$ cat config.mk
export PLATFORM = ihp-sg13g2
export DESIGN_NAME = seq_comparator
export DESIGN_NICKNAME = d
export VERILOG_FILES = /design/src/rtl/seq_comparator.sv
export SDC_FILE = /design/constraint.sdc
export NUM_CORES = 1
export LEC_CHECK = 0
export ABC_CLOCK_PERIOD_IN_PS = 910
export CAP_MARGIN = 20
export CORE_AREA = 20 20 108 111
export CTS_CLUSTER_SIZE = 6
export DETAILED_ROUTE_END_ITERATION = 12
export DIE_AREA = 0 0 128 131
export DONT_BUFFER_PORTS = 1
export SLEW_MARGIN = 10
export SYNTH_ARGS = -nofsm -noshare
export SYNTH_HDL_FRONTEND = slang
export SYNTH_SLANG_ARGS = --single-unit
$ cat constraint.sdc
create_clock -name clk -period 0.91 [get_ports clk]
set_input_delay 0.091 -clock clk [delete_from_list [all_inputs] [get_ports clk]]
set_output_delay 0.091 -clock clk [all_outputs]
set_load 0.1 [all_outputs]
$ cat src/rtl/seq_comparator.sv
// Digit-serial magnitude comparator: DIGIT bits per cycle, MSB-first, optional early exit.
// Latency 1..WIDTH/DIGIT cycles after capture; start is ignored while busy, accepted in the done cycle.
module seq_comparator #(
    parameter int WIDTH      = 8,
    parameter int DIGIT      = 2,
    parameter int EARLY_EXIT = 1
) (
    input  logic             clk,
    input  logic             rst,
    input  logic             start,
    input  logic             signed_mode,
    input  logic [WIDTH-1:0] a,
    input  logic [WIDTH-1:0] b,
    output logic             busy,
    output logic             done,
    output logic             gt,
    output logic             ls,
    output logic             eq
);

    localparam int NUM_DIGITS = WIDTH / DIGIT;
    localparam int CNT_W      = $clog2(NUM_DIGITS + 1);
    localparam logic [WIDTH-1:0] MSB_MASK = {1'b1, {(WIDTH-1){1'b0}}};

    typedef enum logic {S_IDLE, S_RUN} state_t;

    state_t             r_state;
    state_t             w_state_nxt;
    logic [WIDTH-1:0]   r_a;
    logic [WIDTH-1:0]   r_b;
    logic [CNT_W-1:0]   r_cnt;
    logic               r_dec_vld;
    logic               r_dec_gt;
    logic               r_done;
    logic               r_gt;
    logic               r_ls;
    logic               r_eq;

    logic [DIGIT-1:0]   w_dig_a;
    logic [DIGIT-1:0]   w_dig_b;
    logic               w_diff;
    logic               w_last;
    logic               w_capture;
    logic               w_decide;
    logic               w_res_gt;
    logic               w_res_ls;
    logic [WIDTH-1:0]   w_a_cap;
    logic [WIDTH-1:0]   w_b_cap;

    assign w_dig_a = r_a[WIDTH-1 -: DIGIT];
    assign w_dig_b = r_b[WIDTH-1 -: DIGIT];
    assign w_diff  = (w_dig_a != w_dig_b);
    assign w_last  = (r_cnt == CNT_W'(1));

    // Flipping the sign bit maps two's-complement order onto unsigned order.
    assign w_a_cap = signed_mode ? (a ^ MSB_MASK) : a;
    assign w_b_cap = signed_mode ? (b ^ MSB_MASK) : b;

    // A latched decision (only possible without early exit) overrides later digits.
    assign w_res_gt = r_dec_vld ? r_dec_gt  : (w_diff && (w_dig_a > w_dig_b));
    assign w_res_ls = r_dec_vld ? !r_dec_gt : (w_diff && (w_dig_a < w_dig_b));

    always_comb begin
        w_state_nxt = r_state;
        w_capture   = 1'b0;
        w_decide    = 1'b0;
        case (r_state)
            S_IDLE: begin
                if (start) begin
                    w_capture   = 1'b1;
                    w_state_nxt = S_RUN;
                end
            end
            S_RUN: begin
                if (w_last || ((EARLY_EXIT != 0) && w_diff && !r_dec_vld)) begin
                    w_decide    = 1'b1;
                    w_state_nxt = S_IDLE;
                end
            end
            default: w_state_nxt = S_IDLE;
        endcase
    end

    always_ff @(posedge clk or negedge rst) begin
        if (!rst) begin
            r_state <= S_IDLE;
        end else begin
            r_state <= w_state_nxt;
        end
    end

    always_ff @(posedge clk or negedge rst) begin
        if (!rst) begin
            r_a       <= '0;
            r_b       <= '0;
            r_cnt     <= '0;
            r_dec_vld <= 1'b0;
            r_dec_gt  <= 1'b0;
            r_done    <= 1'b0;
            r_gt      <= 1'b0;
            r_ls      <= 1'b0;
            r_eq      <= 1'b0;
        end else begin
            r_done <= 1'b0;
            if (w_capture) begin
                r_a       <= w_a_cap;
                r_b       <= w_b_cap;
                r_cnt     <= CNT_W'(NUM_DIGITS);
                r_dec_vld <= 1'b0;
                r_dec_gt  <= 1'b0;
            end else if (r_state == S_RUN) begin
                r_a   <= r_a << DIGIT;
                r_b   <= r_b << DIGIT;
                r_cnt <= r_cnt - CNT_W'(1);
                if (w_diff && !r_dec_vld) begin
                    r_dec_vld <= 1'b1;
                    r_dec_gt  <= (w_dig_a > w_dig_b);
                end
                if (w_decide) begin
                    r_done <= 1'b1;
                    r_gt   <= w_res_gt;
                    r_ls   <= w_res_ls;
                    r_eq   <= !w_res_gt && !w_res_ls;
                end
            end
        end
    end

    assign busy = (r_state == S_RUN);
    assign done = r_done;
    assign gt   = r_gt;
    assign ls   = r_ls;
    assign eq   = r_eq;

endmodule

After elaboration in Yosys (flattened, before gate mapping) --
Cells that the tools add are included.
Word-level totals: register bits 26, output and inout bits 5, bits of input ports 20
Cells by class: bitwise gates (word level) 4, order comparisons 2, eq/ne operators 2, add/subtract/negate cells 1, reduce and logical (&&, ||, !) cells 13, mux-type cells 25
Operators with widths (number):
- $mux W8 | 6
- $mux W1 | 16
- $mux W3 | 2
- $logic_and A1 B1 Y1 | 4
- $logic_not A1 Y1 | 4
- $not A1 Y1 | 4
- $reduce_bool A2 Y1 | 2
- $eq A3 B1 Y1 const B | 1
- $reduce_and A3 Y1 | 1
- $sub A3 B1 Y3 const B | 1
- $gt A2 B2 Y1 | 1
- $lt A2 B2 Y1 | 1
- $ne A2 B2 Y1 | 1
- $pmux W1 S2 | 1
- $reduce_and A2 Y1 | 1
- $logic_or A1 B1 Y1 | 1

Logic depth before layout (Yosys ltp) --
Gate-level depths: netlist of the first run.
depth in word-level cells 8, mapped depth 5, mapped depth without buffers 4

Worst setup path after synthesis of the first run --
OpenSTA, ideal clock, no wires.
path kind flip-flop to flip-flop, from reg r_state (netlist: busy), to reg r_gt (netlist: gt), cell stages (with the launch flop) 5, period minus slack after synthesis 1.217 ns, data required time 0.784 ns, arrival 1.091 ns, buffers on the path 1, path slack -0.307 ns, path through dfrbpq_1 > buf_1 > nand4_1 > o21ai_1 > mux2_1
Between the ends: cells in the longest elaborated chain, start to end 3, elaborated cells between the ends (all ways) 4, classes of those cells mux (2); bitwise (1); reduce/logical (1)
Ends and longest elaborated chain:
- start, declared | line 27 | state_t r_state;
- start signal, assigned | line 88 | r_state <= w_state_nxt;
- $mux W1 | line 67 | case (r_state)
- $not A1 Y1 (no source line)
- $reduce_and A3 Y1 (no source line) (*)
- end signal, assigned | line 121 | r_gt <= w_res_gt;
- end, declared | line 35 | logic r_gt;
Every way passes the cells marked *; elsewhere a longest branch is shown, timed or not. A chain may end at the register's enable or synchronous reset.

Worst setup path in the final report of the first run --
from reg r_a[6], to reg r_ls (netlist: ls)
Between the ends: cells in the longest elaborated chain, start to end 6, elaborated cells between the ends (all ways) 9, classes of those cells order compare (1); eq/ne (1); mux (3); reduce/logical (4)
Ends and longest elaborated chain:
- start, declared | line 29 | logic [WIDTH-1:0] r_a;
- start signal, assigned | line 106 | r_a <= w_a_cap;
- start signal, assigned | line 112 | r_a <= r_a << DIGIT;
- $ne A2 B2 Y1 | line 52 | assign w_diff = (w_dig_a != w_dig_b);
- $logic_and A1 B1 Y1 | line 75 | if (w_last || ((EARLY_EXIT != 0) && w_diff && !r_dec_vld)) begin
- $logic_or A1 B1 Y1 | line 75
- $mux W1 | line 75
- $mux W1 | line 67
- $reduce_and A3 Y1 (no source line)
- end signal, assigned | line 122 | r_ls <= w_res_ls;
- end, declared | line 36 | logic r_ls;
Several ways; a longest one is shown, not always the timed one.

==> impl_metrics.yaml, run 1 <==
route:
  highest-signal-layer: "Metal4"
  vias_per_cell: 5.68
  routed-wl-metal3_um: 1760
  route.metal4.wl_um: 62
  drc: 0
  wl_per_cell_um: 24.2
  ant_nets: 0
  drt-initial-drc-count: 39
  wl_um: 4040
  drt_first_pass_iters: 4
  vias: 948
  wl_metal2_um: 2210
critical_path:
  endpoint_kind: "flop"
  worst_setup_path_start_kind: "flop"
  cp_max_fo: 3
  critical_path_arrival_ns: 1.00
  cp.required_ns: 0.99
  path_class: "reg2reg"
layout:
  layout.nets: 187
  area_growth_syn_to_layout_pct: 15.4
  multi_input_area_um2: 894
  fill_cells: 514
  regArea_mm2: 0.00128
  final_layout_size_suffix_gt1_frac: 0.0898
  design_area_mm2: 0.00260
  antennaDiodeCount: 0
yosys:
  synthTopCellsByCount: "dfrbpq_1, nand2_1, a21oi_1, o21ai_1, and2_1"
  synth.most_common_cell: "dfrbpq_1"
  synth_warnings: 1
  syn_avg_cell_area_um2: 16.6
  synth_ff_type: "dfrbpq_1"
  syn_nets: 156
  yosysTopAreaCell: "dfrbpq_1"
  synth_top_area_share: 0.565
  syn_inst: 136
  yosysSeqAreaShare: 0.565
  synth.distinct_cells: 17
  netlist_area_mm2: 0.00225
  synth.area.top_cells: "dfrbpq_1, a21oi_1, o21ai_1, nand2_1, and2_1"
  ys_ff_latch: 26
sta:
  min_period_ns: 0.913
  drv_fanout: 1
  finalCritPeriodShare: 1.00
  max_freq_ghz: 1.10
  finalSetupViolCount: 2
  grt_setup_unrepaired: "true"
  hold_viol_final: 0
  fin_ws_ns: -0.00295
  max_slew_margin: 0.829
  slew_viol_final: 0
  worst_pin_slew_ns: 0.429
  setup_tns_ns: -0.00573
  clock_skew_ns: 0.00512
  hold_slack_ns: 0.00807
placed_design:
  dpl-instance-area_mm2: 0.00236
  pre_cts_slack_ns: 0.00233
  io_buffers: 0
  gp_congestion: 0.503
  hpwlAfterDp_um: 2910
hold_path:
  hold_path_class: "in2reg"
grt:
  globalRouteOverflowTotal: 0
  antenna_found_initial: 0
  grt_start_max_net_pins: 27
  grt_pass1_vias: 967
  grt_pass1_wl_um: 5950
  grt_usage: 0.0325
floorplan:
  die_x_um: 128
  ios: 25
  die_y_um: 131
  fp-row-count: 23
  start_util: 0.295
  tap_cells: 0
  core_area_mm2: 0.00764
  dieArea_mm2: 0.0168
outcome:
  violations: "max-fanout violations, negative setup slack"
  status: "finished with violations"
clock_network:
  clk_latency_ns: 0.19
  clockRootBuffer: "buf_4"
  cts_buffers: 5
  path_clk_slew_ns: 0.05
  cts_tree: "built"
  clockBufferDepth: 2
  cts_sinks: 26
  htreeDepth: 2
power:
  p_leak_nw: 323
  total_power_w: 0.00401
  powerDensity_mw_per_mm2: 1540
  max-vdd-ir-drop_v: 0.0118
flow_run:
  drv_cap: 0
-- cells in the final DEF (no fill, tap or decap) --
cell	instances
nand2_1	22
dfrbpq_1	22
o21ai_1	19
a21oi_1	19
buf_1	17
and2_1	10
inv_1	8
dlygate4sd3_1	8
nor2_1	7
buf_2	6
buf_4	5
xnor2_1	4
dfrbpq_2	4
a22oi_1	3
nor2b_1	3
nand2b_1	3
mux2_1	3
xor2_1	2
nand4_1	1
nor3_1	1
-- timing repair --
item | in CTS | in global routing
hold endpoints to repair | 0 | 3
endpoints found under the setup margin | 2 | 4
setup buffers | 2 | 1
pin swaps | 4 | 4
hold buffers | 0 | 8
gates resized for setup | 0 | 3
-- per-layer routing --
| layer | vias up | global-route usage |
|---|---|---|
| Metal1 | 534 | - |
| Metal2 | 404 | 0.0764 |
| Metal3 | 10 | 0.0547 |
| Metal4 | 0 | 0.00109 |
| Metal5 | - | 0 |
-- where the power goes --
group / switching, W / internal [W] / total (W)
sequential: 0.000149 / 0.00214 / 0.00229
clock: 0.000238 / 0.000210 / 0.000448
combinational: 0.000794 / 0.000478 / 0.00127
-- logic make-up (layout without fill, tap and decap cells) --
group | Yosys count | in the layout | share of synthesized area
mux | 3 | 3 | 0.0242
flops | 26 | 26 | 0.565
simple gates | 47 | 47 | 0.167
xor+xnor | 6 | 6 | 0.0386
buf+inv | 13 | 44 | 0.0378
compound gates | 41 | 41 | 0.167
-- sequential cells by signal (all words and copies together), names as in the netlist --
signal	cells
ls	1
r_cnt	3
r_b	8
busy	1
r_dec_vld	1
r_a	8
done	1
gt	1
r_dec_gt	1
eq	1
-- final timing paths --
| kind | start | end | slack [ns] | depth (start not counted) |
|---|---|---|---|---|
| max in group asynchronous | rst | r_b[5] | 0.13 | 1 |
| max | r_a[6] | ls | -0.003 | 4 |
| min reg2reg | r_a[1] | r_a[3] | 0.29 | 2 |
| min in group asynchronous | rst | r_a[0] | 0.36 | 1 |
| max reg2reg | r_a[6] | ls | -0.003 | 4 |
| min | a[0] | r_a[0] | 0.008 | 2 |
-- stage by stage --
stage / instances / utilization
2_1_floorplan: 136 / -
3_3_place_gp: 149 / 0.309
3_5_place_dp: 149 / 0.309
4_1_cts: 158 / 0.322
5_1_grt: 167 / 0.340
6_report: 167 / 0.340
-- area by class of cell --
type | instances | area share
Clock inverter | 2 | 0.00419
Multi-Input combinational cell | 97 | 0.344
Clock buffer | 5 | 0.0279
Sequential cell | 26 | 0.493
Inverter | 6 | 0.0126
Timing Repair Buffer | 31 | 0.119
-- worst max-delay path, cell delays in order, from the launching register on --
cell and delay, ns:
dfrbpq_1 0.19, xor2_1 0.14, o21ai_1 0.10, o21ai_1 0.18, mux2_1 0.20
(Power assumes the default switching activity.)
==> run 2, diff against run 1 <==
==> config.mk (replaced) <==
export PLATFORM = ihp-sg13g2
export DESIGN_NAME = seq_comparator
export DESIGN_NICKNAME = d
export VERILOG_FILES = /design/src/rtl/seq_comparator.sv
export SDC_FILE = /design/constraint.sdc
export NUM_CORES = 1
export LEC_CHECK = 0
export ABC_CLOCK_PERIOD_IN_PS = 1140
export CAP_MARGIN = 20
export CORE_AREA = 20 20 89 92
export CTS_CLUSTER_SIZE = 6
export DETAILED_ROUTE_END_ITERATION = 12
export DIE_AREA = 0 0 109 112
export DONT_BUFFER_PORTS = 1
export PLACE_DENSITY = 0.66
export SLEW_MARGIN = 20
export SYNTH_ARGS = -nofsm -noshare
export SYNTH_HDL_FRONTEND = slang
export SYNTH_SLANG_ARGS = --single-unit
==> constraint.sdc (replaced) <==
create_clock -name clk -period 1.14 [get_ports clk]
set_input_delay 0.114 -clock clk [delete_from_list [all_inputs] [get_ports clk]]
set_output_delay 0.114 -clock clk [all_outputs]
set_load 0.1 [all_outputs]
==> impl_metrics.yaml, run 2 (synthesis gave the netlist of run 1 again) <==
outcome:
  status: "finished with violations"
  violations: "max-fanout violations"
grt:
  grt_pass1_vias: 918
  grt_usage: 0.0417
  antenna_found_initial: 0
  grt_start_max_net_pins: 27
  metal3_usage: 0.0653
  grt_busiest_layer: "Metal2"
  globalRouteOverflowTotal: 0
  grt_util_metal4: 0
  use_metal2: 0.107
  grt_pass1_wl_um: 5550
route:
  wl_per_cell_um: 23.4
  vias_per_cell: 6.08
  wl_um: 3480
  drc: 0
  drt_first_pass_iters: 4
  vias: 906
  drt-initial-drc-count: 18
  ant_nets: 0
layout:
  antennaDiodeCount: 0
  top_regs: "r_a: 8 flops, r_b: 8 flops, r_cnt: 3 flops"
  layout.nets: 169
  layout_common_cells: "dfrbpq_1, nand2_1, o21ai_1, a21oi_1, and2_1"
  final_layout_size_suffix_gt1_frac: 0.0537
  fill_cells: 280
  final_common_cell: "dfrbpq_1"
  final_cells: 149
  area_growth_syn_to_layout_pct: 5.39
placed_design:
  gp_congestion: 0.506
  dp.cells: 140
  hpwlAfterDp_um: 2630
  io_buffers: 0
sta:
  clock_skew_ns: 0.00711
  min_period_ns: 1.06
  finalCritPeriodShare: 0.930
  grt_setup_unrepaired: "false"
  worst_pin_slew_ns: 0.688
  hold_viol_final: 0
  finalSetupViolCount: 0
  setup_tns_ns: 0
  max_freq_ghz: 0.944
  slew_viol_final: 0
  drv_fanout: 1
  max_slew_margin: 0.726
clock_network:
  clockRootBuffer: "buf_2"
  clockBufferDepth: 2
  cts_buffers: 5
  cts.repair.resized: 0
  cts_sinks: 26
  htreeDepth: 2
  clk_latency_ns: 0.21
  cts_tree: "built"
  path_clk_slew_ns: 0.08
floorplan:
  core_area_mm2: 0.00467
  die_x_um: 109
  tap_cells: 0
  dieArea_mm2: 0.0122
  fp-row-count: 18
  ios: 25
  start_util: 0.483
  die_y_um: 112
flow_run:
  drv_cap: 0
critical_path:
  cp.required_ns: 1.23
  endpoint_kind: "flop"
  reg2reg_slack_ns: 0.08
  path_class: "reg2reg"
  worst_setup_path_start_kind: "flop"
  critical_path_arrival_ns: 1.15
  cp_max_fo: 4
hold_path:
  hold_path_class: "in2reg"
power:
  max-vdd-ir-drop_v: 0.00633
  p_leak_nw: 150
  powerDensity_mw_per_mm2: 1260
## run 2: cell types whose count changed in the layout (fill, tap and decap cells not counted)
cell / delta
buf_1: -8
dfrbpq_1: +3
dlygate4sd3_1: -6
dfrbpq_2: -3
buf_2: +1
buf_4: -5
## run 2: layer usage
layer,wire length [um],part of all wire
Metal2,1920,0.55
Metal5,0,0
Metal3,1540,0.44
Metal4,19,0.0055
## run 2: path summary, 6_finish.rpt
check / startpoint / to / cells after the start
min reg2reg: r_b[3] / r_b[5] / 2
max: r_a[7] / gt / 4
min: start / r_b[1] / 2
max reg2reg: r_a[7] / gt / 4
max in group asynchronous: rst / gt / 1
min in group asynchronous: rst / r_dec_vld / 1
## run 2: repair_timing
item	4_1_cts	5_1_grt
hold buffers	0	2
endpoints found under the hold margin	0	27
endpoints found under the setup margin	0	0
setup buffers	0	0
## run 2: stage by stage
| step | setup WS (ns) | hold slack [ns] | power, W | util | area (um^2) |
|---|---|---|---|---|---|
| 6_report | 0.0802 | 0.00950 | 0.00299 | 0.509 | 2380 |
| 3_5_place_dp | 0.115 | 0.224 | 0.00273 | 0.490 | 2290 |
| 3_3_place_gp | 0.168 | 0.225 | 0.00271 | 0.490 | 2290 |
| 2_1_floorplan | 0.0843 | 0.211 | 0.00256 | - | 2260 |
| 4_1_cts | 0.0874 | 0.000651 | 0.00300 | 0.502 | 2340 |
| 5_1_grt | 0.0128 | 0.000690 | 0.00314 | 0.509 | 2380 |
## run 2: worst max-delay path, stage by stage, from the launching register on
cell and delay (ns):
dfrbpq_1 0.24, xor2_1 0.15, o21ai_1 0.13, o21ai_1 0.22, mux2_1 0.20
## run 2: final cells by class
type | count | area [um^2] | share of cell area
Clock inverter | 2 | 10.9 | 0.00458
Inverter | 6 | 32.7 | 0.0138
Timing Repair Buffer | 13 | 116 | 0.0489
Clock buffer | 5 | 45.4 | 0.0191
Sequential cell | 26 | 1280 | 0.537
Multi-Input combinational cell | 97 | 894 | 0.377
## run 2: report_power, final
part / switching (W) / internal [W] / total [W]
Combinational: 0.000545 / 0.000304 / 0.000849
Sequential: 0.000176 / 0.00169 / 0.00186
Clock: 0.000186 / 0.0000937 / 0.000280
Total: 0.000908 / 0.00209 / 0.00299
==> run 3, diff against run 2 <==
==> config.mk (replaced) <==
export PLATFORM = ihp-sg13g2
export DESIGN_NAME = seq_comparator
export DESIGN_NICKNAME = d
export VERILOG_FILES = /design/src/rtl/seq_comparator.sv
export SDC_FILE = /design/constraint.sdc
export NUM_CORES = 1
export LEC_CHECK = 0
export ABC_CLOCK_PERIOD_IN_PS = 1100
export CAP_MARGIN = 20
export CORE_AREA = 20 20 98 101
export CTS_CLUSTER_SIZE = 6
export DETAILED_ROUTE_END_ITERATION = 12
export DIE_AREA = 0 0 118 121
export DONT_BUFFER_PORTS = 1
export SLEW_MARGIN = 20
export SYNTH_ARGS = -nofsm -noshare
export SYNTH_HDL_FRONTEND = slang
export SYNTH_SLANG_ARGS = --single-unit
==> constraint.sdc (replaced) <==
create_clock -name clk -period 1.1 [get_ports clk]
set_input_delay 0.11 -clock clk [delete_from_list [all_inputs] [get_ports clk]]
set_output_delay 0.11 -clock clk [all_outputs]
set_load 0.1 [all_outputs]
==> impl_metrics.yaml, run 3 (synthesis gave the netlist of run 1 again) <==
critical_path:
  r2r-start: "r_a[6]"
  r2r.worst_path.cells: 4
  worst_setup_path_start_kind: "flop"
  reg2reg_slack_ns: 0.08
  path_class: "reg2reg"
  endpoint_kind: "flop"
  cp.required_ns: 1.18
  critical_path_arrival_ns: 1.10
  cp_max_fo: 4
  worstReg2RegEnd: "gt"
route:
  drc: 0
  drt-initial-drc-count: 51
  vias_per_cell: 5.98
  wl_metal2_um: 1860
  drt_first_pass_iters: 3
  vias: 885
  ant_nets: 0
  wl_per_cell_um: 24.1
  route.metal4.wl_um: 46
  routed-wl-metal3_um: 1660
  wl_um: 3560
floorplan:
  tap_cells: 0
  core_area_mm2: 0.00588
  fp-row-count: 20
  die_x_um: 118
  ios: 25
  dieArea_mm2: 0.0143
  start_util: 0.383
  die_y_um: 121
sta:
  setup_tns_ns: 0
  hold_viol_final: 0
  drv_fanout: 0
  clock_skew_ns: 0.00231
  slew_viol_final: 0
  min_period_ns: 1.02
  max_slew_margin: 0.833
  max_freq_ghz: 0.976
  finalSetupViolCount: 0
  finalCritPeriodShare: 0.931
  grt_setup_unrepaired: "false"
  worst_pin_slew_ns: 0.418
layout:
  final_core_util: 0.405
  final_layout_size_suffix_gt1_frac: 0.0743
  final_common_cell: "dfrbpq_1"
  area_growth_syn_to_layout_pct: 5.72
  antennaDiodeCount: 0
  fill_cells: 371
  layout_common_cells: "dfrbpq_1, nand2_1, o21ai_1, a21oi_1, and2_1"
  layout.nets: 168
  multi_input_area_um2: 894
  top_regs: "r_a: 8 flops, r_b: 8 flops, r_cnt: 3 flops"
  regArea_mm2: 0.00128
placed_design:
  hpwlAfterDp_um: 2690
  gp_congestion: 0.525
  io_buffers: 0
grt:
  globalRouteOverflowTotal: 0
  grt_start_max_net_pins: 27
  grt_usage: 0.0370
  grt_pass1_vias: 965
  grt_pass1_wl_um: 5730
  antenna_found_initial: 0
outcome:
  status: "complete, no violations"
power:
  powerDensity_mw_per_mm2: 1340
  max-vdd-ir-drop_v: 0.00654
  p_leak_nw: 227
clock_network:
  clockRootBuffer: "buf_4"
  cts_buffers: 5
  cts.repair.resized: 0
  cts_sinks: 26
  clk_latency_ns: 0.19
  path_clk_slew_ns: 0.05
  postCtsSetupBuffers: 0
  ctsHoldBuffers: 0
  htreeDepth: 2
  clockBufferDepth: 2
  cts_tree: "built"
flow_run:
  drv_cap: 0
hold_path:
  hold_path_class: "in2async"
==> run 3: cell types whose count changed in the layout (fill, tap and decap cells not counted) <==
cell / change
buf_4: +5
buf_1: -2
dlygate4sd3_1: -2
buf_2: -2
==> run 3: metal layers <==
layer / GRT usage / vias to the layer above / part of all wire
Metal1: - / 500 / -
Metal2: 0.0867 / 379 / 0.52
Metal3: 0.0643 / 6 / 0.46
Metal4: 0 / 0 / 0.013
Metal5: 0 / - / 0
==> run 3: how the worst max path moves through the flow <==
stage | cells past startpoint | start | to
after floorplan | 4 | busy | gt
after global placement | 4 | r_a[7] | ls
after detailed placement | 4 | r_a[6] | gt
after CTS | 4 | r_a[7] | gt
after global routing | 4 | r_a[7] | gt
final | 4 | r_a[6] | gt
==> run 3: stage by stage <==
stage	hold WS, ns	instance area (um^2)	instances	total power, W	setup WS [ns]
floorplan	0.207	2260	136	0.00265	0.0443
global placement	0.219	2300	141	0.00281	0.136
detailed placement	0.220	2300	141	0.00284	0.107
CTS	0.0126	2380	148	0.00321	0.0674
global route	0.00535	2380	148	0.00334	0.00149
finish	0.0134	2380	148	0.00318	0.0755
==> run 3: final cells by class <==
| class | instances | share of cell area |
|---|---|---|
| clock buffer | 5 | 0.0305 |
| clock inverter | 2 | 0.00457 |
| inverter | 6 | 0.0137 |
| multi-input combinational | 97 | 0.375 |
| sequential | 26 | 0.535 |
| timing repair buffer | 12 | 0.0404 |
==> run 3: power by group <==
group	switching [W]	internal (W)
Combinational	0.000546	0.000325
Clock	0.000196	0.000174
Sequential	0.000183	0.00176
==> run 3: worst max-delay path: stages, from the launching register on <==
cell	delay, ns
dfrbpq_1	0.22
xor2_1	0.15
o21ai_1	0.13
o21ai_1	0.21
mux2_1	0.20
